$ cat src/rtl/l1a_fifo_writer.sv
// l1a_fifo_writer: queues accepted L1As and writes each as a 3/4-word record into the L1A FIFO.
module l1a_fifo_writer #(
    parameter int QDEPTH = 2,
    parameter int DCW    = 8
) (
    input  logic           clk_i,
    input  logic           rst_n_i,
    input  logic           l1a_i,
    input  logic [23:0]    l1a_num_i,
    input  logic [11:0]    bxn_i,
    input  logic           alct_flg_i,
    input  logic           tmb_flg_i,
    input  logic [4:0]     cfeb_mask_i,
    input  logic           fifo_full_i,
    output logic           fifo_we_o,
    output logic [15:0]    fifo_din_o,
    output logic           busy_o,
    output logic           l1a_drop_o,
    output logic [DCW-1:0] l1a_drop_cnt_o
);
    localparam int AW = $clog2(QDEPTH);
    localparam logic [AW:0] QFULL = (AW+1)'(QDEPTH);

    typedef struct packed {
        logic [23:0] num;
        logic [11:0] bxn;
        logic        alct;
        logic        tmb;
        logic [4:0]  mask;
    } ent_t;

    typedef enum logic [2:0] {IDLE, WR_B4, WR_L1L, WR_L1H, WR_B5} st_t;

    st_t            state_q, state_d;
    ent_t           mem_q [QDEPTH];
    ent_t           rec_q, head;
    logic [AW-1:0]  wp_q, rp_q;
    logic [AW:0]    cnt_q;
    logic [15:0]    dout_q, dout_d;
    logic           drop_q;
    logic [DCW-1:0] drop_cnt_q;
    logic           q_empty, q_full, push, drop, pop;

    function automatic logic [15:0] b4_word(input ent_t e);
        return {4'hB, e.alct | e.tmb, e.mask, e.alct, e.tmb, 4'h0};
    endfunction

    assign head    = mem_q[rp_q];
    assign q_empty = cnt_q == '0;
    assign q_full  = cnt_q == QFULL;
    assign push    = l1a_i && !q_full;
    assign drop    = l1a_i && q_full;

    always_ff @(posedge clk_i) begin
        if (push) mem_q[wp_q] <= '{l1a_num_i, bxn_i, alct_flg_i, tmb_flg_i, cfeb_mask_i};
    end

    always_ff @(posedge clk_i) begin
        if (!rst_n_i) begin
            wp_q       <= '0;
            rp_q       <= '0;
            cnt_q      <= '0;
            state_q    <= IDLE;
            rec_q      <= '0;
            dout_q     <= '0;
            drop_q     <= 1'b0;
            drop_cnt_q <= '0;
        end else begin
            wp_q       <= push ? wp_q + 1'b1 : wp_q;
            rp_q       <= pop ? rp_q + 1'b1 : rp_q;
            cnt_q      <= cnt_q + {{AW{1'b0}}, push} - {{AW{1'b0}}, pop};
            state_q    <= state_d;
            rec_q      <= pop ? head : rec_q;
            dout_q     <= dout_d;
            drop_q     <= drop;
            drop_cnt_q <= (drop && drop_cnt_q != {DCW{1'b1}}) ? drop_cnt_q + 1'b1 : drop_cnt_q;
        end
    end

    // Every state transition out of a write state is gated by a completed (unstalled) write.
    always_comb begin
        state_d = state_q;
        dout_d  = dout_q;
        pop     = 1'b0;
        case (state_q)
            IDLE: if (!q_empty) begin
                pop     = 1'b1;
                state_d = WR_B4;
                dout_d  = b4_word(head);
            end
            WR_B4: if (!fifo_full_i) begin
                state_d = WR_L1L;
                dout_d  = {4'hC, rec_q.num[11:0]};
            end
            WR_L1L: if (!fifo_full_i) begin
                state_d = WR_L1H;
                dout_d  = {4'hD, rec_q.num[23:12]};
            end
            WR_L1H: if (!fifo_full_i) begin
                if (rec_q.alct || rec_q.tmb) begin
                    state_d = WR_B5;
                    dout_d  = {4'hE, rec_q.bxn};
                end else if (!q_empty) begin
                    pop     = 1'b1;
                    state_d = WR_B4;
                    dout_d  = b4_word(head);
                end else begin
                    state_d = IDLE;
                end
            end
            WR_B5: if (!fifo_full_i) begin
                if (!q_empty) begin
                    pop     = 1'b1;
                    state_d = WR_B4;
                    dout_d  = b4_word(head);
                end else begin
                    state_d = IDLE;
                end
            end
            default: state_d = IDLE;
        endcase
    end

    assign fifo_we_o      = rst_n_i && state_q != IDLE && !fifo_full_i;
    assign fifo_din_o     = dout_q;
    assign busy_o         = state_q != IDLE || !q_empty;
    assign l1a_drop_o     = drop_q;
    assign l1a_drop_cnt_o = drop_cnt_q;
endmodule

$ cat config.mk
export PLATFORM = ihp-sg13g2
export DESIGN_NAME = l1a_fifo_writer
export DESIGN_NICKNAME = d
export VERILOG_FILES = /design/src/rtl/l1a_fifo_writer.sv
export SDC_FILE = /design/constraint.sdc
export NUM_CORES = 1
export LEC_CHECK = 0
export BUFFER_PORTS_ARGS = -buffer_cell sg13g2_buf_2
export CAP_MARGIN = 10
export CELL_PAD_IN_SITES_DETAIL_PLACEMENT = 1
export CELL_PAD_IN_SITES_GLOBAL_PLACEMENT = 1
export CORE_UTILIZATION = 25
export DETAILED_ROUTE_END_ITERATION = 6
export PLACE_DENSITY_LB_ADDON = 0.2
export REMOVE_ABC_BUFFERS = 1
export SYNTH_ARGS = -nofsm -noshare
export SYNTH_HDL_FRONTEND = slang
export SYNTH_SLANG_ARGS = --single-unit
export TNS_END_PERCENT = 100
$ cat constraint.sdc
create_clock -name clk_i -period 2.38 [get_ports clk_i]
set_input_delay 0.119 -clock clk_i [delete_from_list [all_inputs] [get_ports clk_i]]
set_output_delay 0.119 -clock clk_i [all_outputs]
set_load 0.005 [all_outputs]
==> results of run 1 <==
==> report_power, final <==
part / switching [mW] / internal, mW / total, mW
Sequential: 0.197 / 4.28 / 4.48
Clock: 0.905 / 2.00 / 2.90
Combinational: 0.547 / 0.591 / 1.14
Total: 1.65 / 6.87 / 8.52
==> stage by stage <==
stage	std cells	worst slack [ns]	hold slack (ns)	total power [mW]
after floorplan	797	0.175	0.201	5.25
after global placement	935	0.753	0.283	5.62
after detailed placement	935	0.710	0.295	5.63
after CTS	1031	0.717	0.0107	8.63
after global routing	1032	0.503	0.0358	8.93
final	1032	0.707	0.0539	8.52
==> registers in the layout, indices dropped and copies added, names as in the netlist, named ones only <==
register,cells
wp_q,1
mem_q,86
l1a_drop_cnt_o,8
l1a_drop_o,1
state_q,3
rp_q,1
cnt_q,2
fifo_din_o,16
rec_q,38
==> kinds of logic after synthesis <==
| logic type | after synthesis | share of synthesized area |
|---|---|---|
| simple gates | 252 | 0.167 |
| flops | 157 | 0.575 |
| compound gates | 118 | 0.0865 |
| mux | 91 | 0.123 |
| buf+inv | 67 | 0.0405 |
| xor+xnor | 7 | 0.00759 |
| other cells | 1 | 0.000542 |
==> worst min-delay path: stages <==
cell	delay [ns]
sg13g2_buf_2	0.06
sg13g2_nor2_2	0.05
sg13g2_o21ai_1	0.09
sg13g2_a21oi_1	0.06
==> cells in the mapped netlist (all sizes together) <==
cell / number / area [um^2]
a22oi: 11 / 119
tiehi: 1 / 7.26
and3: 2 / 25.4
a21oi: 62 / 568
mux2: 91 / 1650
or2: 4 / 36.3
xor2: 4 / 58.1
and4: 3 / 43.5
a221oi: 6 / 87.1
nand3b: 15 / 191
o21ai: 31 / 281
nand2: 19 / 138
nor2: 63 / 468
nand4: 3 / 32.7
buf: 52 / 461
nand3: 6 / 54.4
nor3: 43 / 390
xnor2: 3 / 43.5
and2: 46 / 417
a21o: 8 / 102
nand2b: 5 / 45.4
nor2b: 43 / 390
inv: 15 / 81.6
dfrbpq: 157 / 7690
==> cell type report <==
cell class / instances / area [um^2]
Fill cell: 3663 / 34900
Sequential cell: 157 / 7690
Multi-Input combinational cell: 468 / 5140
Timing Repair Buffer: 183 / 1880
Clock buffer: 49 / 1500
Tie cell: 157 / 1140
Inverter: 15 / 81.6
Clock inverter: 3 / 16.3
==> routing by layer <==
| metal | track usage | wire length, um | up-vias | part of all wire |
|---|---|---|---|---|
| Metal1 | - | - | 3025 | - |
| Metal2 | 0.117 | 13700 | 2297 | 0.52 |
| Metal3 | 0.0899 | 12700 | 23 | 0.48 |
| Metal4 | 0 | 211 | 0 | 0.0079 |
| Metal5 | 0 | 0 | - | 0 |
==> worst paths after layout <==
path | end | slack (ns) | depth (start not counted)
hold reg to reg | fifo_din_o[13] | 0.30 | 2
setup reg to reg | fifo_din_o[7] | 0.71 | 6
hold / removal | fifo_din_o[12] | 0.05 | 4
setup / recovery | fifo_din_o[7] | 0.71 | 6
==> impl_metrics.sql, run 1 <==
INSERT INTO impl_metrics (metric_group, metric, value, unit) VALUES
('place', 'place.gp.congestion', '0.464', ''),
('power', 'power_density', '488', 'mW/mm^2'),
('grt', 'antenna_found_initial', '0', ''),
('synth', 'synth_area', '0.0134', 'mm^2'),
('sta', 'max_slew_violation_count', '0', ''),
('critical_path', 'crit_path_top_delay_cell', 'sg13g2_o21ai_1', ''),
('sta', 'fanout_violations', '1', ''),
('detailed_routing', 'postRouteWirelength', '26.7', 'mm'),
('sta', 'hold_viol', '0', ''),
('synth', 'synth-seq-cells', '157', ''),
('floorplanning', 'initial_core_utilization', '0.256', ''),
('critical_path', 'cp_slowest_stage_delay', '0.50', 'ns'),
('synth', 'synth_seq_area_share', '0.575', ''),
('status', 'violations', 'max-fanout violations', ''),
('clocking', 'cts.repair.resized', '0', ''),
('grt', 'overall_track_demand_over_capacity_in_global_routing', '0.0511', ''),
('clocking', 'clock_tree.buffer_depth', '3', ''),
('power', 'p_leak', '2200', 'nW'),
('clocking', 'numCtsBuffers', '49', ''),
('min_path', 'min_path_type', 'in -> reg', ''),
('detailed_routing', 'total_iterations_of_the_first_detailed_routing_run', '4', ''),
('critical_path', 'critPathKind', 'reg -> reg', ''),
('clocking', 'worstSkewPairLatency', '0.37', 'ns'),
('critical_path', 'cp.arrival', '1.91', 'ns'),
('critical_path', 'worst-path-max-fanout', '8', ''),
('grt', 'vias_in_the_first_global_route', '6165', ''),
('clocking', 'cts_tree', 'built', ''),
('cells_and_area', 'final_nets', '1078', ''),
('cells_and_area', 'drive_gt1_frac', '0.123', ''),
('grt', 'grt_first_pass_wirelength', '41.4', 'mm'),
('status', 'outcome', 'finished with violations', ''),
('floorplanning', 'design.die.area', '0.0710', 'mm^2'),
('synth', 'postSynthCellCount', '693', ''),
('detailed_routing', 'route.vias.total', '5345', ''),
('run', 'maxCapViolations', '0', ''),
('critical_path', 'r2r_start', 'state_q[2]', ''),
('floorplanning', 'row_count', '60', ''),
('detailed_routing', 'antenna_violating_nets_post_route', '0', ''),
('critical_path', 'cp.required', '2.62', 'ns'),
('cells_and_area', 'most-common-layout-cells', 'sg13g2_dfrbpq_1, sg13g2_tiehi, sg13g2_mux2_1, sg13g2_buf_2, sg13g2_buf_1', ''),
('floorplanning', 'design.portCount', '74', ''),
('critical_path', 'critical_path_buf_inv_count', '2', ''),
('cells_and_area', 'final_area', '0.0175', 'mm^2'),
('floorplanning', 'tapcell.inserted', '0', ''),
('place', 'post-dp-hpwl', '20.2', 'mm'),
('clocking', 'cts.reportedPaths.clkPinSlew', '0.03', 'ns'),
('clocking', 'clock-root-buffer', 'sg13g2_buf_8', ''),
('sta', 'worst_clock_skew', '0.00822', 'ns'),
('sta', 'rsz_0062_raised_after_global_routing', 'no', ''),
('clocking', 'postCtsHoldBufs', '44', ''),
('detailed_routing', 'wl_per_cell', '25.8', 'um'),
('detailed_routing', 'detailedRoute.firstIterationViolations', '150', ''),
('cells_and_area', 'antenna-diode-count', '0', ''),
('cells_and_area', 'post-route-util', '0.333', ''),
('sta', 'worst_rel_slew_slack', '0.783', ''),
('grt', 'grt_ovf', '0', ''),
('floorplanning', 'die_w', '266', 'um'),
('clocking', 'postCtsSetupBuffers', '0', ''),
('synth', 'syn-mean-instance-area', '19.3', 'um^2'),
('place', 'io_buffer_count', '73', ''),
('clocking', 'cts_num_sinks', '157', ''),
('sta', 'finalCriticalPeriod', '1.67', 'ns'),
('place', 'placement.cell_area', '0.0152', 'mm^2'),
('synth', 'synth_warnings', '1', ''),
('sta', 'max_fclk', '598', 'MHz'),
('power', 'max-vdd-ir-drop', '0.00507', 'V'),
('critical_path', 'cpLargestDelayFamily', 'compound AO/OA/AOI/OAI gates', ''),
('floorplanning', 'floorplan.core_area', '0.0524', 'mm^2'),
('cells_and_area', 'flow.area_growth_from_synthesis', '30.4', '%'),
('detailed_routing', 'routed_via_density', '5.18', ''),
('min_path', 'worst_min_delay_path_startpoint', 'fifo_full_i', ''),
('floorplanning', 'die_height', '266', 'um'),
('sta', 'min_period_over_period', '0.703', ''),
('grt', 'grt_start_max_net_pins', '17', ''),
('sta', 'worst_slew_pin_slew', '0.543', 'ns'),
('clocking', 'htree_levels', '5', ''),
('critical_path', 'cp_cell_sequence', 'buf_1, buf_1, nor2_2, a21oi_1, o21ai_1, o21ai_1', ''),
('sta', 'setup_total_negative_slack', '0', 'ns'),
('sta', 'setup_viol', '0', ''),
('critical_path', 'cp-end-kind', 'flop', ''),
('critical_path', 'timing.critical_path.from_type', 'flop', ''),
('detailed_routing', 'drt_drc_violations_left', '0', ''),
('critical_path', 'cp-startpoint', 'state_q[2]', ''),
('synth', 'synth.distinct_cells', '29', '');
Power figures use the tool's default switching activity.
==> run 2: changes to the inputs <==
==> constraint.sdc (replaced) <==
create_clock -name clk_i -period 1.5 [get_ports clk_i]
set_input_delay 0.075 -clock clk_i [delete_from_list [all_inputs] [get_ports clk_i]]
set_output_delay 0.075 -clock clk_i [all_outputs]
set_load 0.005 [all_outputs]
==> run 2 against run 1 <==
  * The flow still finishes with violations (max-fanout violations)
  * Register-to-register slack lost 0.50 ns
  * Hold slack gained 0.079 ns
  * Flip-flop and latch count is the same
  * Wire length shrank 0.78%
  * Sequential power up 58%
  * Final cell count is 1.1% higher
  * Global-route usage shrank 0.065 points
  * Final area rose by 1.2%
  * Worst setup slack worse by 0.58 ns
  * Non-clock buffer count is 11 higher
  * Clock skew fell by 0.0014 ns
  * Sequential share of layout area down 0.53 points
==> impl_metrics.sql, run 2 (synthesis gave the netlist of run 1 again) <==
INSERT INTO impl_metrics (metric_group, metric, value, unit) VALUES
('status', 'outcome', 'finished with violations', ''),
('status', 'violations', 'max-fanout violations', ''),
('place', 'post-dp-hpwl', '20.2', 'mm'),
('floorplanning', 'design.die.area', '0.0710', 'mm^2'),
('floorplanning', 'initial_core_utilization', '0.256', ''),
('grt', 'antenna_found_initial', '0', ''),
('floorplanning', 'die_w', '266', 'um'),
('detailed_routing', 'antenna_violating_nets_post_route', '0', ''),
('power', 'power_density', '770', 'mW/mm^2'),
('detailed_routing', 'total_iterations_of_the_first_detailed_routing_run', '4', ''),
('min_path', 'min_path_type', 'in -> reg', ''),
('sta', 'worst_slew_pin_slew', '0.342', 'ns'),
('detailed_routing', 'wl_per_cell', '25.4', 'um'),
('clocking', 'postCtsSetupBuffers', '0', ''),
('clocking', 'clock-root-buffer', 'sg13g2_buf_8', ''),
('detailed_routing', 'drt_drc_violations_left', '0', ''),
('critical_path', 'cp.required', '1.42', 'ns'),
('cells_and_area', 'top_register', 'mem_q', ''),
('place', 'io_buffer_count', '73', ''),
('floorplanning', 'tapcell.inserted', '0', ''),
('cells_and_area', 'largest_reg_flops', '86', ''),
('critical_path', 'cp-end-kind', 'output pin', ''),
('cells_and_area', 'most-common-layout-cells', 'sg13g2_dfrbpq_1, sg13g2_tiehi, sg13g2_mux2_1, sg13g2_buf_2, sg13g2_a21oi_1', ''),
('detailed_routing', 'detailedRoute.firstIterationViolations', '144', ''),
('floorplanning', 'design.portCount', '74', ''),
('sta', 'fanout_violations', '1', ''),
('sta', 'worst_clock_skew', '0.00683', 'ns'),
('sta', 'rsz_0062_raised_after_global_routing', 'no', ''),
('place', 'total_placed_cells_including_tap_cells', '946', ''),
('critical_path', 'critPathKind', 'reg -> out', ''),
('cells_and_area', 'fillers', '3628', ''),
('clocking', 'htree_levels', '5', ''),
('sta', 'finalCriticalPeriod', '1.37', 'ns'),
('power', 'max-vdd-ir-drop', '0.0144', 'V'),
('floorplanning', 'die_height', '266', 'um'),
('sta', 'setup_viol', '0', ''),
('sta', 'max_fclk', '727', 'MHz'),
('grt', 'vias_in_the_first_global_route', '6120', ''),
('sta', 'worst_rel_slew_slack', '0.864', ''),
('grt', 'overall_track_demand_over_capacity_in_global_routing', '0.0505', ''),
('detailed_routing', 'routed_via_density', '5.17', ''),
('cells_and_area', 'final_nets', '1089', ''),
('sta', 'setup_total_negative_slack', '0', 'ns'),
('clocking', 'cts_tree', 'built', ''),
('cells_and_area', 'antenna-diode-count', '0', ''),
('floorplanning', 'row_count', '60', ''),
('clocking', 'numCtsBuffers', '49', ''),
('place', 'place.gp.congestion', '0.465', ''),
('grt', 'grt_first_pass_wirelength', '40.9', 'mm'),
('cells_and_area', 'flow.area_growth_from_synthesis', '32.0', '%'),
('grt', 'grt_ovf', '0', ''),
('sta', 'hold_viol', '0', ''),
('clocking', 'cts_num_sinks', '157', ''),
('clocking', 'worstSkewPairLatency', '0.37', 'ns'),
('cells_and_area', 'layout.cells.non_filler', '1043', ''),
('run', 'maxCapViolations', '0', ''),
('critical_path', 'worst-path-max-fanout', '8', ''),
('clocking', 'clock_tree.buffer_depth', '3', ''),
('clocking', 'cts.reportedPaths.clkPinSlew', '0.03', 'ns'),
('critical_path', 'cp.arrival', '1.30', 'ns'),
('detailed_routing', 'route.vias.total', '5395', ''),
('detailed_routing', 'postRouteWirelength', '26.5', 'mm'),
('grt', 'grt_start_max_net_pins', '17', ''),
('power', 'p_leak', '2200', 'nW'),
('floorplanning', 'floorplan.core_area', '0.0524', 'mm^2'),
('sta', 'min_period_over_period', '0.917', ''),
('cells_and_area', 'drive_gt1_frac', '0.140', ''),
('sta', 'max_slew_violation_count', '0', ''),
('critical_path', 'timing.critical_path.from_type', 'flop', '');
## run 2: cell type report
type	instances	area [um^2]	area share
clock buffer	49	1500	0.0851
clock inverter	3	16.3	0.000924
inverter	15	81.6	0.00462
multi-input combinational	468	5140	0.291
sequential	157	7690	0.435
tie	157	1140	0.0645
timing repair buffer	194	2090	0.118
## run 2: where the power goes
| group | internal, mW | switching [mW] |
|---|---|---|
| Sequential | 6.79 | 0.310 |
| Combinational | 1.02 | 0.881 |
| Clock | 3.17 | 1.43 |
## run 2: worst paths after layout
path	start	to	slack, ns	cells after the start
setup / recovery	state_q[2]	fifo_we_o	0.13	5
hold / removal	fifo_full_i	fifo_din_o[12]	0.13	5
setup reg to reg	state_q[0]	fifo_din_o[3]	0.21	7
hold reg to reg	fifo_din_o[13]	fifo_din_o[13]	0.30	2
## run 2: critical path, stage by stage (launching register included)
cell,delay (ns)
sg13g2_dfrbpq_1,0.20
sg13g2_buf_1,0.19
sg13g2_buf_1,0.18
sg13g2_nor2_1,0.08
sg13g2_nor3_1,0.16
sg13g2_buf_2,0.13
## run 2: per-layer routing
layer	vias to the layer above	part of all wire	wire, um	track usage
Metal5	-	0	0	0
Metal4	0	0.0028	75	0
Metal3	12	0.47	12400	0.0870
Metal1	3058	-	-	-
Metal2	2325	0.53	14000	0.117
## run 2: per-stage QoR
stage | setup slack [ns] | total power, mW | hold slack [ns] | area (um^2) | utilization
finish | 0.125 | 13.6 | 0.133 | 17700 | 0.337
global placement | 0.194 | 9.00 | 0.274 | 15400 | 0.294
detailed placement | 0.195 | 9.03 | 0.276 | 15400 | 0.294
global route | 0.00379 | 14.2 | 0.130 | 17700 | 0.337
CTS | 0.0915 | 13.8 | 0.115 | 17700 | 0.337
floorplan | -0.705 | 8.34 | 0.157 | 14100 | -
## run 2: timing repair
| item | CTS | global route |
|---|---|---|
| endpoints found under the hold margin | 92 | 0 |
| gates resized for setup | 0 | 0 |
| hold buffers | 45 | 0 |
==> run 3: changes to the inputs <==
--- a/config.mk
+++ b/config.mk
@@ -9,7 +9,7 @@
 export CAP_MARGIN = 10
 export CELL_PAD_IN_SITES_DETAIL_PLACEMENT = 1
 export CELL_PAD_IN_SITES_GLOBAL_PLACEMENT = 1
-export CORE_UTILIZATION = 25
+export CORE_UTILIZATION = 44
 export DETAILED_ROUTE_END_ITERATION = 6
 export PLACE_DENSITY_LB_ADDON = 0.2
 export REMOVE_ABC_BUFFERS = 1
==> run 3 against run 2 <==
  * The run still ends with max-fanout violations unresolved
  * Combinational power decreased by 3%
  * Flip-flop and latch count unchanged
  * Total power decreased by 0.51%
  * Maximum frequency increased by 2.7%
  * Critical path depth increased by 2
  * Largest power group unchanged
  * Count of clock-buffer cells in the layout unchanged
  * Largest cell class unchanged
  * First-iteration DRC count increased by 45%
==> impl_metrics.sql, run 3 (synthesis gave the netlist of run 1 again) <==
INSERT INTO impl_metrics (metric_group, metric, value, unit) VALUES
('min_path', 'min_path_type', 'in -> reg', ''),
('critical_path', 'r2r_end', 'mem_q[0][3]', ''),
('grt', 'grt_start_max_net_pins', '17', ''),
('critical_path', 'cp-startpoint', 'cnt_q[0]', ''),
('grt', 'overall_track_demand_over_capacity_in_global_routing', '0.0813', ''),
('clocking', 'clock-root-buffer', 'sg13g2_buf_8', ''),
('clocking', 'clock_tree.buffer_depth', '3', ''),
('place', 'preCtsSetupSlack', '0.0867', 'ns'),
('sta', 'finalCriticalPeriod', '1.34', 'ns'),
('status', 'outcome', 'finished with violations', ''),
('place', 'total_placed_cells_including_tap_cells', '945', ''),
('cells_and_area', 'drive_gt1_frac', '0.132', ''),
('sta', 'rsz_0062_raised_after_global_routing', 'no', ''),
('clocking', 'numCtsBuffers', '49', ''),
('cells_and_area', 'layout.cells.non_filler', '1043', ''),
('floorplanning', 'floorplan.core_area', '0.0296', 'mm^2'),
('cells_and_area', 'final_area', '0.0176', 'mm^2'),
('sta', 'fanout_violations', '1', ''),
('critical_path', 'cp.arrival', '1.59', 'ns'),
('detailed_routing', 'drt_drc_violations_left', '0', ''),
('clocking', 'worstSkewPairLatency', '0.37', 'ns'),
('power', 'power_density', '770', 'mW/mm^2'),
('grt', 'antenna_found_initial', '0', ''),
('detailed_routing', 'detailedRoute.firstIterationViolations', '209', ''),
('place', 'post-dp-hpwl', '19.9', 'mm'),
('power', 'p_leak', '781', 'nW'),
('cells_and_area', 'antenna-diode-count', '0', ''),
('detailed_routing', 'route.vias.total', '5707', ''),
('min_path', 'worst_min_delay_path_startpoint', 'l1a_num_i[22]', ''),
('cells_and_area', 'top_register', 'mem_q', ''),
('critical_path', 'worst-path-max-fanout', '8', ''),
('cells_and_area', 'largest_reg_flops', '86', ''),
('grt', 'vias_in_the_first_global_route', '6362', ''),
('status', 'violations', 'max-fanout violations', ''),
('detailed_routing', 'wl_per_cell', '24.9', 'um'),
('detailed_routing', 'postRouteWirelength', '25.9', 'mm'),
('floorplanning', 'row_count', '45', ''),
('critical_path', 'critPathKind', 'reg -> reg', ''),
('sta', 'max_slew_violation_count', '0', ''),
('critical_path', 'timing.critical_path.from_type', 'flop', ''),
('sta', 'worst_rel_slew_slack', '0.866', ''),
('critical_path', 'r2r_setup_slack', '0.16', 'ns'),
('floorplanning', 'initial_core_utilization', '0.453', ''),
('floorplanning', 'design.die.area', '0.0438', 'mm^2'),
('critical_path', 'timing.reg2reg.worst_path_depth', '7', ''),
('sta', 'setup_viol', '0', ''),
('sta', 'final_critical_path_setup_slack', '0.161', 'ns'),
('floorplanning', 'design.portCount', '74', ''),
('grt', 'grt_first_pass_wirelength', '42.1', 'mm'),
('place', 'io_buffer_count', '73', ''),
('detailed_routing', 'routed_via_density', '5.47', ''),
('cells_and_area', 'final_nets', '1089', ''),
('clocking', 'cts.reportedPaths.clkPinSlew', '0.03', 'ns'),
('sta', 'max_fclk', '747', 'MHz'),
('cells_and_area', 'most-common-layout-cells', 'sg13g2_dfrbpq_1, sg13g2_tiehi, sg13g2_mux2_1, sg13g2_buf_2, sg13g2_buf_1', ''),
('run', 'maxCapViolations', '0', ''),
('cells_and_area', 'fillers', '1813', ''),
('sta', 'hold_slack', '0.268', 'ns'),
('sta', 'worst_slew_pin_slew', '0.335', 'ns'),
('critical_path', 'cp.required', '1.75', 'ns'),
('min_path', 'min_path_cells', '3', ''),
('sta', 'hold_viol', '0', ''),
('sta', 'worst_clock_skew', '0.00439', 'ns'),
('sta', 'min_period_over_period', '0.892', ''),
('clocking', 'cts_num_sinks', '157', ''),
('floorplanning', 'die_w', '209', 'um'),
('detailed_routing', 'antenna_violating_nets_post_route', '0', ''),
('clocking', 'htree_levels', '5', ''),
('clocking', 'cts_tree', 'built', ''),
('floorplanning', 'tapcell.inserted', '0', ''),
('sta', 'setup_total_negative_slack', '0', 'ns'),
('floorplanning', 'die_height', '209', 'um'),
('critical_path', 'r2r_start', 'cnt_q[0]', ''),
('cells_and_area', 'flow.area_growth_from_synthesis', '31.3', '%'),
('min_path', 'worst_hold_path.endpoint', 'mem_q[0][41]', ''),
('detailed_routing', 'total_iterations_of_the_first_detailed_routing_run', '4', ''),
('power', 'max-vdd-ir-drop', '0.0139', 'V'),
('place', 'placement.cell_area', '0.0153', 'mm^2'),
('grt', 'grt_ovf', '0', ''),
('critical_path', 'cp-end-kind', 'flop', ''),
('place', 'place.gp.congestion', '0.477', '');
run 3: layout make-up:
type / count / area (um^2) / area share
flip-flops and latches: 157 / 7690 / 0.438
tie cells: 157 / 1140 / 0.0649
clock buffers: 49 / 1500 / 0.0856
clock inverters: 3 / 16.3 / 0.000929
multi-input cells: 468 / 5140 / 0.293
inverters: 15 / 81.6 / 0.00465
repair buffers: 194 / 1990 / 0.113
run 3: stage by stage:
step | utilization | power [mW]
after floorplan | - | 8.34
after global placement | 0.517 | 8.85
after detailed placement | 0.517 | 8.96
after CTS | 0.594 | 13.6
after global routing | 0.594 | 14.1
final | 0.594 | 13.5
run 3: routing by layer:
metal	part of all wire	global-route usage	up-vias	wire length (um)
Metal1	-	-	3052	-
Metal4	0.023	0.00170	0	596
Metal3	0.43	0.122	65	11100
Metal2	0.55	0.211	2590	14200
Metal5	0	0	-	0
run 3: how the worst max path moves through the flow:
| stage | endpoint | slack (ns) | cells after the start |
|---|---|---|---|
| after floorplan | mem_q[0][0] | -0.70 | 5 |
| after global placement | mem_q[0][4] | 0.13 | 7 |
| after detailed placement | mem_q[0][27] | 0.09 | 7 |
| after CTS | mem_q[0][27] | 0.07 | 7 |
| after global routing | fifo_we_o | 0.04 | 7 |
| final | mem_q[0][3] | 0.16 | 7 |
run 3: repair_timing:
action	4_1_cts	5_1_grt
setup buffers	0	0
resized for setup	0	1
hold endpoints to repair	93	0
endpoints found under the setup margin	0	8
hold buffers	46	0
run 3: worst max-delay path, cell delays in order, from the launching register on:
cell	delay [ns]
sg13g2_dfrbpq_1	0.22
sg13g2_inv_1	0.11
sg13g2_nand2_1	0.08
sg13g2_nand2_1	0.09
sg13g2_nor2_1	0.17
sg13g2_buf_8	0.15
sg13g2_buf_1	0.19
sg13g2_mux2_1	0.20
run 3: where the power goes:
| part | switching (mW) | internal, mW |
|---|---|---|
| sequential | 0.330 | 6.79 |
| combinational | 0.891 | 0.961 |
| clock | 1.39 | 3.17 |
| total | 2.61 | 10.9 |
